===== src/rtl/fetch_controller_if.sv =====
// Fetch bus bundle: instruction-memory index/data and the valid/ready queue head toward decode.
`timescale 1ns/1ps
interface fetch_controller_if #(
  parameter int unsigned DATA_BITS = 32
);
  logic [DATA_BITS-1:0] imem_index;
  logic [DATA_BITS-1:0] imem_instruction;
  logic                 if_valid;
  logic [DATA_BITS-1:0] if_instruction;
  logic [DATA_BITS-1:0] if_index;
  logic                 if_ready;

  modport master (
    output imem_index,
    input  imem_instruction,
    output if_valid,
    output if_instruction,
    output if_index,
    input  if_ready
  );

  modport slave (
    input  imem_index,
    output imem_instruction,
    input  if_valid,
    input  if_instruction,
    input  if_index,
    output if_ready
  );
endinterface


===== src/rtl/fetch_controller.sv =====
// Instruction fetch sequencer: issues word indices to a 1-cycle synchronous IMEM,
// buffers returned words in a 2-entry FIFO and presents them to decode via valid/ready.
`timescale 1ns/1ps
module fetch_controller #(
  parameter int unsigned DATA_BITS = 32,
  parameter int unsigned IMEM_SIZE = 128,
  parameter int unsigned RESET_PC  = 0
) (
  input  logic                 clk,
  input  logic                 rst_n,
  input  logic                 start,
  input  logic                 halt,
  input  logic                 redirect_valid,
  input  logic [DATA_BITS-1:0] redirect_index,
  fetch_controller_if.master   bus,
  output logic                 fault,
  output logic                 busy
);

  localparam logic [DATA_BITS-1:0] LAST_IDX  = DATA_BITS'(IMEM_SIZE - 1);
  localparam logic [DATA_BITS-1:0] RESET_IDX = DATA_BITS'(RESET_PC);

  typedef enum logic [1:0] {
    S_IDLE,
    S_RUN,
    S_HALT,
    S_FAULT
  } state_t;

  state_t               state_q, state_d;
  logic [DATA_BITS-1:0] fetch_pc_q, fetch_pc_d;
  logic [DATA_BITS-1:0] inflight_idx_q, inflight_idx_d;
  logic                 inflight_q, inflight_d;

  logic [DATA_BITS-1:0] q_instr [2];
  logic [DATA_BITS-1:0] q_idx   [2];
  logic                 rd_ptr_q, wr_ptr_q;
  logic [1:0]           count_q;

  logic                 head_valid;
  logic                 pop, push, issue, redir, target_ok, credit;
  logic [2:0]           occupancy;
  logic [DATA_BITS-1:0] next_pc;

  assign head_valid = (count_q != 2'd0);
  assign pop        = head_valid & bus.if_ready;
  assign redir      = redirect_valid & ((state_q == S_RUN) | (state_q == S_HALT));
  assign target_ok  = (redirect_index <= LAST_IDX);

  // Words already owed to the queue (stored + in flight) minus the one leaving now.
  assign occupancy  = 3'(count_q) + 3'(inflight_q) - 3'(pop);
  assign credit     = (occupancy < 3'd2);

  assign issue      = (state_q == S_RUN) & ~halt & ~redirect_valid & credit;
  assign push       = inflight_q & ~redir;
  assign next_pc    = (fetch_pc_q == LAST_IDX) ? '0 : fetch_pc_q + 1'b1;

  always_ff @(posedge clk or negedge rst_n) begin
    if (!rst_n) begin
      state_q        <= S_IDLE;
      fetch_pc_q     <= RESET_IDX;
      inflight_q     <= 1'b0;
      inflight_idx_q <= '0;
    end else begin
      state_q        <= state_d;
      fetch_pc_q     <= fetch_pc_d;
      inflight_q     <= inflight_d;
      inflight_idx_q <= inflight_idx_d;
    end
  end

  always_comb begin
    state_d        = state_q;
    fetch_pc_d     = fetch_pc_q;
    inflight_d     = issue;
    inflight_idx_d = inflight_idx_q;

    unique case (state_q)
      S_IDLE: begin
        if (start) begin
          state_d    = S_RUN;
          fetch_pc_d = RESET_IDX;
        end
      end
      S_RUN: begin
        if (redir && !target_ok) state_d = S_FAULT;
        else if (halt)           state_d = S_HALT;
      end
      S_HALT: begin
        if (redir && !target_ok)  state_d = S_FAULT;
        else if (start && !halt)  state_d = S_RUN;
      end
      S_FAULT: begin
        state_d = S_FAULT;
      end
      default: state_d = S_IDLE;
    endcase

    // A redirect never coincides with an issue, so the two pc updates are exclusive.
    if (redir && target_ok) begin
      fetch_pc_d = redirect_index;
    end else if (issue) begin
      fetch_pc_d     = next_pc;
      inflight_idx_d = fetch_pc_q;
    end
  end

  always_ff @(posedge clk or negedge rst_n) begin
    if (!rst_n) begin
      for (int unsigned i = 0; i < 2; i++) begin
        q_instr[i] <= '0;
        q_idx[i]   <= '0;
      end
      rd_ptr_q <= 1'b0;
      wr_ptr_q <= 1'b0;
      count_q  <= 2'd0;
    end else if (redir) begin
      rd_ptr_q <= 1'b0;
      wr_ptr_q <= 1'b0;
      count_q  <= 2'd0;
    end else begin
      if (push) begin
        q_instr[wr_ptr_q] <= bus.imem_instruction;
        q_idx[wr_ptr_q]   <= inflight_idx_q;
        wr_ptr_q          <= ~wr_ptr_q;
      end
      if (pop) begin
        rd_ptr_q <= ~rd_ptr_q;
      end
      count_q <= count_q + 2'(push) - 2'(pop);
    end
  end

  assign bus.imem_index     = fetch_pc_q;
  assign bus.if_valid       = head_valid;
  assign bus.if_instruction = head_valid ? q_instr[rd_ptr_q] : '0;
  assign bus.if_index       = head_valid ? q_idx[rd_ptr_q]   : '0;

  assign fault = (state_q == S_FAULT);
  assign busy  = (state_q == S_RUN) | inflight_q | head_valid;

  a_no_overflow: assert property (@(posedge clk) disable iff (!rst_n)
    !(push && !pop && count_q == 2'd2));

endmodule

===== src/flat_wrapper.sv =====
// flat-port wrapper written by rule: the top's interface ports become plain ports
module fetch_controller_flat 
#(
  parameter int unsigned DATA_BITS = 32,
  parameter int unsigned IMEM_SIZE = 128,
  parameter int unsigned RESET_PC  = 0
)
  (clk, rst_n, start, halt, redirect_valid, redirect_index, fault, busy, bus_imem_index, bus_imem_instruction, bus_if_valid, bus_if_instruction, bus_if_index, bus_if_ready);
  fetch_controller_if #(.DATA_BITS(DATA_BITS)) bus_i ();
  input  logic clk;
  input  logic rst_n;
  input  logic start;
  input  logic halt;
  input  logic redirect_valid;
  input  logic [DATA_BITS-1:0] redirect_index;
  output logic fault;
  output logic busy;
  output wire logic [$bits(bus_i.imem_index)-1:0] bus_imem_index;
  input wire logic [$bits(bus_i.imem_instruction)-1:0] bus_imem_instruction;
  output wire logic [$bits(bus_i.if_valid)-1:0] bus_if_valid;
  output wire logic [$bits(bus_i.if_instruction)-1:0] bus_if_instruction;
  output wire logic [$bits(bus_i.if_index)-1:0] bus_if_index;
  input wire logic [$bits(bus_i.if_ready)-1:0] bus_if_ready;
  assign bus_imem_index = bus_i.imem_index;
  assign bus_i.imem_instruction = bus_imem_instruction;
  assign bus_if_valid = bus_i.if_valid;
  assign bus_if_instruction = bus_i.if_instruction;
  assign bus_if_index = bus_i.if_index;
  assign bus_i.if_ready = bus_if_ready;
  fetch_controller #(.DATA_BITS(DATA_BITS), .IMEM_SIZE(IMEM_SIZE), .RESET_PC(RESET_PC)) u_core (.clk(clk), .rst_n(rst_n), .start(start), .halt(halt), .redirect_valid(redirect_valid), .redirect_index(redirect_index), .bus(bus_i), .fault(fault), .busy(busy));
endmodule

===== config.mk =====
export PLATFORM = ihp-sg13g2
export DESIGN_NAME = fetch_controller_flat
export DESIGN_NICKNAME = d
export VERILOG_FILES = /design/src/rtl/fetch_controller_if.sv /design/src/rtl/fetch_controller.sv /design/src/flat_wrapper.sv
export SDC_FILE = /design/constraint.sdc
export NUM_CORES = 1
export LEC_CHECK = 0
export BUFFER_PORTS_ARGS = -buffer_cell sg13g2_buf_4
export CAP_MARGIN = 0
export CELL_PAD_IN_SITES_DETAIL_PLACEMENT = 0
export CELL_PAD_IN_SITES_GLOBAL_PLACEMENT = 1
export CORE_MARGIN = 20
export CORE_UTILIZATION = 46
export DETAILED_ROUTE_END_ITERATION = 8
export GPL_TIMING_DRIVEN = 0
export PLACE_DENSITY_LB_ADDON = 0.25
export SLEW_MARGIN = 10
export SYNTH_ARGS = -nofsm -noshare
export SYNTH_HDL_FRONTEND = slang
export SYNTH_SLANG_ARGS = --single-unit

===== constraint.sdc =====
create_clock -name clk -period 1.64 [get_ports clk]
set_input_delay 0.164 -clock clk [delete_from_list [all_inputs] [get_ports clk]]
set_output_delay 0.164 -clock clk [all_outputs]
set_load 0.02 [all_outputs]

==> out/metrics.json, run 1 <==
{
  "synthesis": {
    "synthesis.instances": 857,
    "synth_simple_gate_area_share_pct": 13.70,
    "synth.lib_cells_used.distinct": 34,
    "ys.flop_type": "dfrbpq_1",
    "synth.avg_cell_area_um2": 19.97,
    "postSynthRegisterBits": 199,
    "synth_compound_area_share_pct": 8.185,
    "synth_fp_nets": 927,
    "post_synth_mux_area_share_pct": 16.33,
    "synthesis.area_um2": 17110,
    "yosys.area_share.xor_xnor_pct": 0.3393,
    "synth_seq_area_share_pct": 56.97,
    "synth.yosys.warnings": 1,
    "combinational_family_with_the_most_area_after_synthesis": "multiplexers"
  },
  "flow_run": {
    "cap_viol_max_count": 0
  },
  "detailed_routing": {
    "highest_layer": "Metal5",
    "final_routed_wirelength_across_all_metal_layers_mm": 37.70,
    "route.detailed.drc": 0,
    "detailroute.wirelength.metal3_mm": 17.28,
    "drt_pass1_iterations": 4,
    "via_count": 7300,
    "drt-metal2-wl_mm": 19.57,
    "metal4_length_um": 827,
    "drtIter0Drc": 293,
    "wire_per_inst_um": 30.93,
    "drt.antenna.violating_nets": 0,
    "routed_via_density": 5.989
  },
  "timing": {
    "setup_slack_ns": 0.1038,
    "timing.max_slew.rel_slack_pct": 89.24,
    "final_min_period_over_clock_period_pct": 93.67,
    "number_of_max_fanout_violations_in_the_final_report": 1,
    "worst-slew-pin-transition_ns": 0.2698,
    "finClkSkew_ns": 0.007800,
    "hold_viol_final": 0,
    "max_clock_freq_mhz": 650.9,
    "finalWorstPathRequiredPeriod_ns": 1.536,
    "final_max_slew_viol_count": 0,
    "setup_viol": 0
  },
  "clock_tree": {
    "cts_tree": "built",
    "h-tree-depth": 5,
    "clock_buffers_created_by_tritoncts": 49,
    "clock-sinks": 199,
    "clkTransAtPathRegs_ns": 0.03,
    "clk_root_buffer_cell": "buf_8",
    "cts_max_path_buffers": 3,
    "insertion_delay_ns": 0.37
  },
  "layout": {
    "nets": 1284,
    "utilization_pct": 62.76,
    "layout.cells.most_common_list": "buf_4 (198), dfrbpq_1 (197), mux2_1 (154)",
    "layout_commonest_cell": "buf_4",
    "syn_to_final_growth_pct": 33.43,
    "final_layout_size_suffix_gt1_share_pct": 25.10,
    "insertedDiodeCount": 0
  },
  "floorplan": {
    "rows": 50,
    "dieHeight_um": 232.9,
    "die_width_um": 232.9,
    "coreArea_um2": 36380,
    "initial_core_util_pct": 47.04,
    "io-pin-count": 169,
    "floorplan_die_area_um2": 54230,
    "n_tap_cell": 0
  },
  "worst_hold_path": {
    "holdCritStartpoint": "bus_if_ready",
    "worstHoldPathCells": 4,
    "timing.hold.worst.class": "input port to flop",
    "timing.hold.worst_endpoint": "u_core.rd_ptr_q$_DFFE_PN0P_"
  },
  "setup_path": {
    "critPathSlowestCell": "and4_1",
    "timing.critical_path.cells": "buf_2 -> buf_1 -> and4_1 -> nand3_1 -> nor4_2 -> nand4_1 -> or4_1 -> nand3_1",
    "crit_required_ns": 1.89,
    "critical_path_buf_inv_count": 2,
    "worstPathArrival_ns": 1.79,
    "critical_path.max_fanout": 8,
    "crit_path_max_incr_delay_ns": 0.22,
    "criticalPathCategory": "flop to flop",
    "worstRegToRegCells": 8,
    "worstReg2RegEnd": "u_core.bus.imem_index[31]$_DFFE_PN0P_",
    "delay_heaviest_family_cp": "simple AND/OR/NAND/NOR gates",
    "worst_r2r_startpoint": "u_core.bus.imem_index[17]$_DFFE_PN0P_",
    "timing.reg2reg.setup_slack_ns": 0.10,
    "cp-end-kind": "flop",
    "crit_path_start_kind": "flop",
    "dominant_cell_type_by_count_on_the_critical_path": "nand3_1"
  },
  "global_routing": {
    "grt_antenna_before_repair": 0,
    "grt.overflow.total": 0,
    "first_global_vias": 7855,
    "wire_length_of_the_first_global_routing_pass_mm": 57.17,
    "grt_max_degree": 17,
    "gr-usage-all-layers_pct": 9.113
  },
  "placed_design": {
    "place_ws_ns": -0.3084,
    "place.detailed.hpwl_mm": 28.72,
    "number_of_buffers_added_on_ports": 168,
    "gp_congestion": 0.5359
  },
  "pwr": {
    "p_per_area_nw_per_um2": 668.2,
    "power.ir.vdd_worst_v": 0.01016,
    "power_leakage_nw": 1044
  },
  "outcome": {
    "outcome": "complete, but fails checks",
    "failing_checks": "fanout limit"
  }
}
## per-layer routing
| metal | GRT usage, % | vias to the layer above |
|---|---|---|
| Metal4 | 0.3299 | 2 |
| Metal5 | 0 | - |
| Metal3 | 15.05 | 124 |
| Metal1 | - | 3852 |
| Metal2 | 21.82 | 3322 |
## how the worst max path moves through the flow
| stage | from | endpoint | slack (ns) | depth (start not counted) |
|---|---|---|---|---|
| floorplan | u_core.bus.imem_index[1]$_DFFE_PN0P_ | u_core.bus.imem_index[31]$_DFFE_PN0P_ | 0.20 | 8 |
| global placement | redirect_index[28] | u_core.bus.imem_index[0]$_DFFE_PN0P_ | -0.11 | 8 |
| detailed placement | u_core.count_q[0]$_DFF_PN0_ | u_core.bus.imem_index[4]$_DFFE_PN0P_ | -0.31 | 11 |
| CTS | u_core.rd_ptr_q$_DFFE_PN0P_ | bus_if_instruction[22] | 0.007 | 8 |
| global route | u_core.count_q[0]$_DFF_PN0_ | u_core.bus.imem_index[12]$_DFFE_PN0P_ | -0.02 | 12 |
| finish | u_core.bus.imem_index[17]$_DFFE_PN0P_ | u_core.bus.imem_index[31]$_DFFE_PN0P_ | 0.10 | 8 |
## repair_timing
item	4_1_cts	5_1_grt
hold endpoints to repair	73	0
hold buffers	41	0
setup buffers	5	7
resized for setup	52	42
endpoints found under the setup margin	184	180
pin swaps	3	4
## flip-flops by register name, summed over array words and instances (netlist names)
| signal | count |
|---|---|
| u_core.q_idx | 64 |
| u_core.count_q | 2 |
| u_core.state_q | 2 |
| u_core.wr_ptr_q | 1 |
| u_core.inflight_q | 1 |
| u_core.bus.imem_index | 32 |
| u_core.inflight_idx_q | 32 |
| u_core.q_instr | 64 |
| u_core.rd_ptr_q | 1 |
## final cells by class
| class | count | area (um^2) |
|---|---|---|
| inverter | 10 | 59.88 |
| multi-input combinational | 576 | 6630 |
| timing repair buffer | 306 | 4130 |
| buffer | 72 | 718.5 |
| clock buffer | 49 | 1504 |
| clock inverter | 7 | 38.10 |
| sequential | 199 | 9752 |
| fill | 1774 | 13550 |
## worst reg2reg max path, delay by kind of cell (launching register included)
kind / cells / stage delay [ns]
simple gates: 6 / 0.98
buf+inv: 2 / 0.24
flops: 1 / 0.19
## per-stage QoR
step | hold WS, ns | cells | TNS, ns | instance area (um^2) | power (mW)
2_1_floorplan | 0.2610 | 857 | 0 | 17110 | 9.820
3_3_place_gp | 0.2852 | 1025 | -11.69 | 19550 | 10.62
3_5_place_dp | 0.2910 | 1110 | -24.00 | 20170 | 10.75
4_1_cts | 0.02379 | 1212 | 0 | 22570 | 15.25
5_1_grt | 0.04778 | 1219 | -0.02861 | 22830 | 15.81
6_report | 0.05455 | 1219 | 0 | 22830 | 15.26
## cells in the mapped netlist (6+ instances only)
library cell	number	share of area, %
a21oi_1	89	4.7
and2_1	14	0.74
buf_1	46	2.0
buf_2	12	0.64
buf_4	7	0.59
buf_8	7	0.96
dfrbpq_1	199	57
inv_1	9	0.29
mux2_1	154	16
nand2_1	91	3.9
nand2b_1	71	3.8
nand3_1	20	1.1
nand4_1	6	0.38
nor2_1	23	0.98
nor4_1	12	0.76
o21ai_1	55	2.9
## where the power goes
part,switching (mW),internal [mW]
sequential,0.428,8.06
combinational,1.01,1.37
clock,1.48,2.91
total,2.92,12.3
## logic make-up (layout without fill, tap and decap cells)
family,Yosys count,in the layout
AOI/OAI and AO/OA,152,152
muxes,154,154
and+or+nand+nor,266,266
xor gates and xnor gates,4,4
DFF,199,199
buffers and inverters,82,444
(Power assumes the default switching activity.)
==> run 2: changes to the inputs <==
- PLACE_DENSITY: default -> 0.83
- PLACE_DENSITY_LB_ADDON: 0.25 -> default
==> out/metrics.json, run 2 (same netlist as run 1, synthesis figures left out) <==
{
  "global_routing": {
    "gr-usage-all-layers_pct": 9.077,
    "first_global_vias": 7823,
    "grt.overflow.total": 0,
    "grt_max_degree": 17,
    "grt_antenna_before_repair": 0,
    "wire_length_of_the_first_global_routing_pass_mm": 56.79
  },
  "clock_tree": {
    "cts_tree": "built",
    "insertion_delay_ns": 0.38,
    "clkTransAtPathRegs_ns": 0.03,
    "cts_max_path_buffers": 3,
    "clock-sinks": 199,
    "h-tree-depth": 5,
    "clk_root_buffer_cell": "buf_8",
    "clock_buffers_created_by_tritoncts": 49
  },
  "placed_design": {
    "place_ws_ns": -0.2807,
    "place.detailed.hpwl_mm": 28.47,
    "gp_congestion": 0.5262,
    "placed_instance_count": 1110,
    "number_of_buffers_added_on_ports": 168
  },
  "timing": {
    "final_min_period_over_clock_period_pct": 95.00,
    "setup_viol": 0,
    "hold_viol_final": 0,
    "finalWorstPathRequiredPeriod_ns": 1.558,
    "setup_slack_ns": 0.08198,
    "finClkSkew_ns": 0.008833,
    "worst-slew-pin-transition_ns": 0.3007,
    "final_max_slew_viol_count": 0,
    "max_clock_freq_mhz": 641.8,
    "timing.max_slew.rel_slack_pct": 88.01,
    "number_of_max_fanout_violations_in_the_final_report": 1,
    "hold-worst-slack_ns": 0.03357
  },
  "pwr": {
    "combPwrFrac_pct": 15.7,
    "share_clk_of_total_power_pct": 28.7,
    "power_leakage_nw": 1055,
    "cell_internal_pwr_mw": 12.34,
    "power.net_switching_mw": 2.932,
    "swShare_pct": 19.20,
    "power.ir.vdd_worst_v": 0.01944,
    "p_per_area_nw_per_um2": 669.9,
    "total_power_mw": 15.27,
    "sequentialPowerShare_pct": 55.6
  },
  "floorplan": {
    "io-pin-count": 169,
    "floorplan_die_area_um2": 54230,
    "coreArea_um2": 36380,
    "initial_core_util_pct": 47.04,
    "dieHeight_um": 232.9,
    "rows": 50,
    "die_width_um": 232.9,
    "n_tap_cell": 0
  },
  "outcome": {
    "failing_checks": "fanout limit",
    "outcome": "complete, but fails checks"
  },
  "setup_path": {
    "critPathSlowestCell": "and4_1",
    "dominant_cell_type_by_count_on_the_critical_path": "nand3_1",
    "critical_path_buf_inv_count": 2,
    "critical_path.max_fanout": 8,
    "timing.critical_path.cells": "buf_2 -> buf_1 -> and4_1 -> nand3_1 -> nor4_2 -> nand4_1 -> or4_1 -> nand3_1",
    "criticalPathCategory": "flop to flop",
    "crit_path_max_incr_delay_ns": 0.22,
    "crit_required_ns": 1.90,
    "delay_heaviest_family_cp": "simple AND/OR/NAND/NOR gates",
    "worstPathArrival_ns": 1.82,
    "timing.reg2reg.setup_slack_ns": 0.08,
    "cp-end-kind": "flop",
    "crit_path_start_kind": "flop"
  },
  "detailed_routing": {
    "drt.antenna.violating_nets": 0,
    "route.detailed.drc": 0,
    "final_routed_wirelength_across_all_metal_layers_mm": 37.46,
    "routed_via_density": 6.011,
    "wire_per_inst_um": 30.78,
    "drt_pass1_iterations": 4,
    "drtIter0Drc": 321,
    "via_count": 7315
  },
  "flow_run": {
    "cap_viol_max_count": 0
  },
  "worst_hold_path": {
    "timing.hold.worst.class": "input port to flop"
  },
  "layout": {
    "insertedDiodeCount": 0,
    "layout.cells.most_common_list": "dfrbpq_1 (199), buf_4 (197), mux2_1 (154)",
    "layout_commonest_cell": "dfrbpq_1",
    "reg.largest.list": "u_core.q_idx: 64 flops, u_core.q_instr: 64 flops",
    "nets": 1282,
    "final_layout_size_suffix_gt1_share_pct": 25.39,
    "syn_to_final_growth_pct": 33.24,
    "layout.cells.non_filler": 1217
  }
}
run 2: repair_timing:
item	4_1_cts	5_1_grt
hold endpoints to repair	73	0
endpoints found under the setup margin	172	169
resized for setup	55	37
pin swaps	2	3
setup buffers	4	6
hold buffers	41	0
run 2: final timing paths:
kind	startpoint	end	cells after the start
hold reg to reg	u_core.inflight_idx_q[3]$_DFFE_PN0P_	u_core.inflight_idx_q[3]$_DFFE_PN0P_	2
setup / recovery	u_core.bus.imem_index[17]$_DFFE_PN0P_	u_core.bus.imem_index[31]$_DFFE_PN0P_	8
hold / removal	bus_if_ready	u_core.rd_ptr_q$_DFFE_PN0P_	4
max in group asynchronous	rst_n	u_core.q_instr[39]$_DFFE_PN0P_	6
setup reg to reg	u_core.bus.imem_index[17]$_DFFE_PN0P_	u_core.bus.imem_index[31]$_DFFE_PN0P_	8
min in group asynchronous	rst_n	u_core.q_idx[52]$_DFFE_PN0P_	3
run 2: worst reg2reg max path, stage by stage, from the launching register on:
cell      delay [ns]
dfrbpq_1        0.20
buf_2           0.09
buf_1           0.18
and4_1          0.22
nand3_1         0.13
nor4_2          0.18
nand4_1         0.19
or4_1           0.20
nand3_1         0.05
run 2: area by class of cell:
| type | instances | area, um^2 |
|---|---|---|
| clock inverters | 7 | 38.10 |
| multi-input cells | 576 | 6644 |
| repair buffers | 304 | 4079 |
| flip-flops and latches | 199 | 9749 |
| plain buffers | 72 | 725.8 |
| fillers | 1722 | 13580 |
| clock buffers | 49 | 1504 |
| inverters | 10 | 59.88 |
run 2: power by group through the flow:
stage	clock network, mW	registers [mW]	logic (mW)
global placement	0	8.54	2.06
floorplan	0	8.46	1.36
CTS	4.43	8.50	2.35
detailed placement	0	8.56	2.20
global route	4.63	8.59	2.60
finish	4.38	8.49	2.40
run 2: stage by stage:
stage | area [um^2] | TNS (ns) | utilization, %
after detailed placement | 20170 | -22.58 | 55.44
after CTS | 22580 | 0 | 62.07
after floorplan | 17110 | 0 | -
final | 22800 | 0 | 62.67
after global placement | 19550 | -7.952 | 53.74
after global routing | 22800 | -0.006772 | 62.67
run 2: metal layers:
metal	global-route usage, %	routed length [um]	vias to the layer above
Metal5	0	0	-
Metal4	0.06437	960	0
Metal1	-	-	3855
Metal2	22.54	19730	3354
Metal3	14.57	16770	106
==> run 3: changes to the inputs <==
- CORE_ASPECT_RATIO: default -> 0.75
- CORE_UTILIZATION: 46 -> 50
- PLACE_DENSITY: 0.83 -> 0.9
- clock period: 1.64 -> 1.9 ns (I/O delays scaled with it)
==> out/metrics.json, run 3 (same netlist as run 1, synthesis figures left out) <==
{
  "outcome": {
    "outcome": "complete, but fails checks",
    "failing_checks": "fanout limit"
  },
  "setup_path": {
    "crit_required_ns": 2.16,
    "worstReg2RegEnd": "u_core.q_instr[36]$_DFFE_PN0P_",
    "timing.reg2reg.setup_slack_ns": 0.12,
    "criticalPathCategory": "flop to flop",
    "cp-end-kind": "flop",
    "worst_r2r_startpoint": "u_core.state_q[0]$_DFFE_PN0P_",
    "worstPathArrival_ns": 2.04,
    "worstRegToRegCells": 10,
    "crit_path_start_kind": "flop",
    "critical_path.max_fanout": 8
  },
  "timing": {
    "number_of_max_fanout_violations_in_the_final_report": 1,
    "finalWorstPathRequiredPeriod_ns": 1.778,
    "finClkSkew_ns": 0.007324,
    "final_max_slew_viol_count": 0,
    "worst-slew-pin-transition_ns": 0.4266,
    "timing.max_slew.rel_slack_pct": 82.99,
    "setup_slack_ns": 0.1219,
    "final_min_period_over_clock_period_pct": 93.58,
    "max_clock_freq_mhz": 562.4,
    "hold_viol_final": 0,
    "setup_viol": 0
  },
  "detailed_routing": {
    "drt.antenna.violating_nets": 0,
    "wire_per_inst_um": 30.86,
    "via_count": 7276,
    "final_routed_wirelength_across_all_metal_layers_mm": 37.16,
    "route.detailed.drc": 0,
    "drt-metal2-wl_mm": 18.77,
    "drt_pass1_iterations": 4,
    "detailroute.wirelength.metal3_mm": 17.77,
    "metal4_length_um": 623,
    "drtIter0Drc": 346,
    "routed_via_density": 6.043
  },
  "pwr": {
    "power_leakage_nw": 864.0,
    "total_power_mw": 13.09,
    "power.ir.vdd_worst_v": 0.008369,
    "p_per_area_nw_per_um2": 585.9
  },
  "global_routing": {
    "grt_max_degree": 17,
    "first_global_vias": 7846,
    "grt.overflow.total": 0,
    "wire_length_of_the_first_global_routing_pass_mm": 55.97,
    "gr-usage-all-layers_pct": 9.602,
    "grt_antenna_before_repair": 0
  },
  "layout": {
    "layout.cells.most_common_list": "dfrbpq_1 (199), buf_4 (176), mux2_1 (154)",
    "fill_cell_total_of_the_finished_layout": 1463,
    "layout_commonest_cell": "dfrbpq_1",
    "insertedDiodeCount": 0,
    "final_layout_size_suffix_gt1_share_pct": 22.34,
    "syn_to_final_growth_pct": 30.61,
    "reg.largest.list": "u_core.q_idx: 64 flops, u_core.q_instr: 64 flops",
    "nets": 1269
  },
  "worst_hold_path": {
    "worstHoldPathCells": 3,
    "holdCritStartpoint": "redirect_index[5]",
    "timing.hold.worst.class": "input port to flop",
    "timing.hold.worst_endpoint": "u_core.bus.imem_index[5]$_DFFE_PN0P_"
  },
  "clock_tree": {
    "clkTransAtPathRegs_ns": 0.03,
    "insertion_delay_ns": 0.38,
    "clk_root_buffer_cell": "buf_8",
    "cts_max_path_buffers": 3,
    "clock_buffers_created_by_tritoncts": 49,
    "h-tree-depth": 5,
    "cts_tree": "built",
    "clock-sinks": 199
  },
  "floorplan": {
    "initial_core_util_pct": 51.81,
    "n_tap_cell": 0,
    "io-pin-count": 169,
    "dieHeight_um": 200.2,
    "coreArea_um2": 33030,
    "floorplan_die_area_um2": 50780,
    "die_width_um": 253.6,
    "rows": 41
  },
  "placed_design": {
    "number_of_buffers_added_on_ports": 168,
    "place.detailed.hpwl_mm": 28.60,
    "place_ws_ns": -0.01759,
    "gp_congestion": 0.5347
  },
  "flow_run": {
    "cap_viol_max_count": 0
  }
}
-- run 3: power by group --
group / switching, mW / internal, mW / total, mW
Combinational: 0.842 / 1.09 / 1.94
Clock: 1.29 / 2.51 / 3.81
Sequential: 0.392 / 6.96 / 7.35
Total: 2.53 / 10.6 / 13.1
-- run 3: per-stage QoR --
step / cell area (um^2) / utilization [%] / TNS [ns] / hold WS, ns / instances
5_1_grt: 22350 / 67.67 / -0.01305 / 0.003423 / 1204
3_3_place_gp: 19550 / 59.19 / 0 / 0.2862 / 1025
3_5_place_dp: 20170 / 61.08 / -0.1279 / 0.2977 / 1111
4_1_cts: 22250 / 67.35 / 0 / 0.0002555 / 1199
6_report: 22350 / 67.67 / 0 / 0.02703 / 1204
2_1_floorplan: 17110 / - / 0 / 0.2722 / 857
-- run 3: timing repair --
action	CTS	global route
hold buffers	32	3
pin swaps	0	1
cloned	0	0
setup buffers	0	2
resized for setup	4	14
setup endpoints to repair	38	100
endpoints found under the hold margin	57	5
-- run 3: worst max path at each step --
stage	startpoint	endpoint	cells past startpoint	slack [ns]
6_report	u_core.state_q[0]$_DFFE_PN0P_	u_core.q_instr[36]$_DFFE_PN0P_	10	0.12
5_1_grt	u_core.count_q[0]$_DFF_PN0_	u_core.bus.imem_index[11]$_DFFE_PN0P_	12	-0.008
4_1_cts	u_core.count_q[0]$_DFF_PN0_	u_core.bus.imem_index[11]$_DFFE_PN0P_	11	0.01
3_5_place_dp	bus_if_ready	u_core.bus.imem_index[3]$_DFFE_PN0P_	12	-0.02
3_3_place_gp	rst_n	u_core.q_instr[1]$_DFFE_PN0P_	1	0.14
2_1_floorplan	u_core.bus.imem_index[1]$_DFFE_PN0P_	u_core.bus.imem_index[31]$_DFFE_PN0P_	8	0.46
-- run 3: cell type report --
type	instances	area, um^2	share of cell area (%)
clock inverters	7	38.10	0.1705
clock buffers	49	1504	6.730
inverters	10	56.25	0.2517
plain buffers	72	709.4	3.174
repair buffers	291	3685	16.49
flip-flops and latches	199	9749	43.62
multi-input cells	576	6608	29.57
-- run 3: critical path, cell delays in order, from the launching register on --
cell and delay, ns:
dfrbpq_1 0.18, buf_8 0.08, xor2_1 0.12, and2_1 0.10, buf_1 0.12, nor3_1 0.10
buf_1 0.17, buf_2 0.20, buf_2 0.14, buf_1 0.23, mux2_1 0.22
-- run 3: layer usage --
layer   part of all wire [%]  vias up  global-route usage, %
Metal4                   1.7        0                      0
Metal5                     0        -                      0
Metal2                    51     3332                  22.10
Metal3                    48      121                  16.88
Metal1                     -     3823                      -
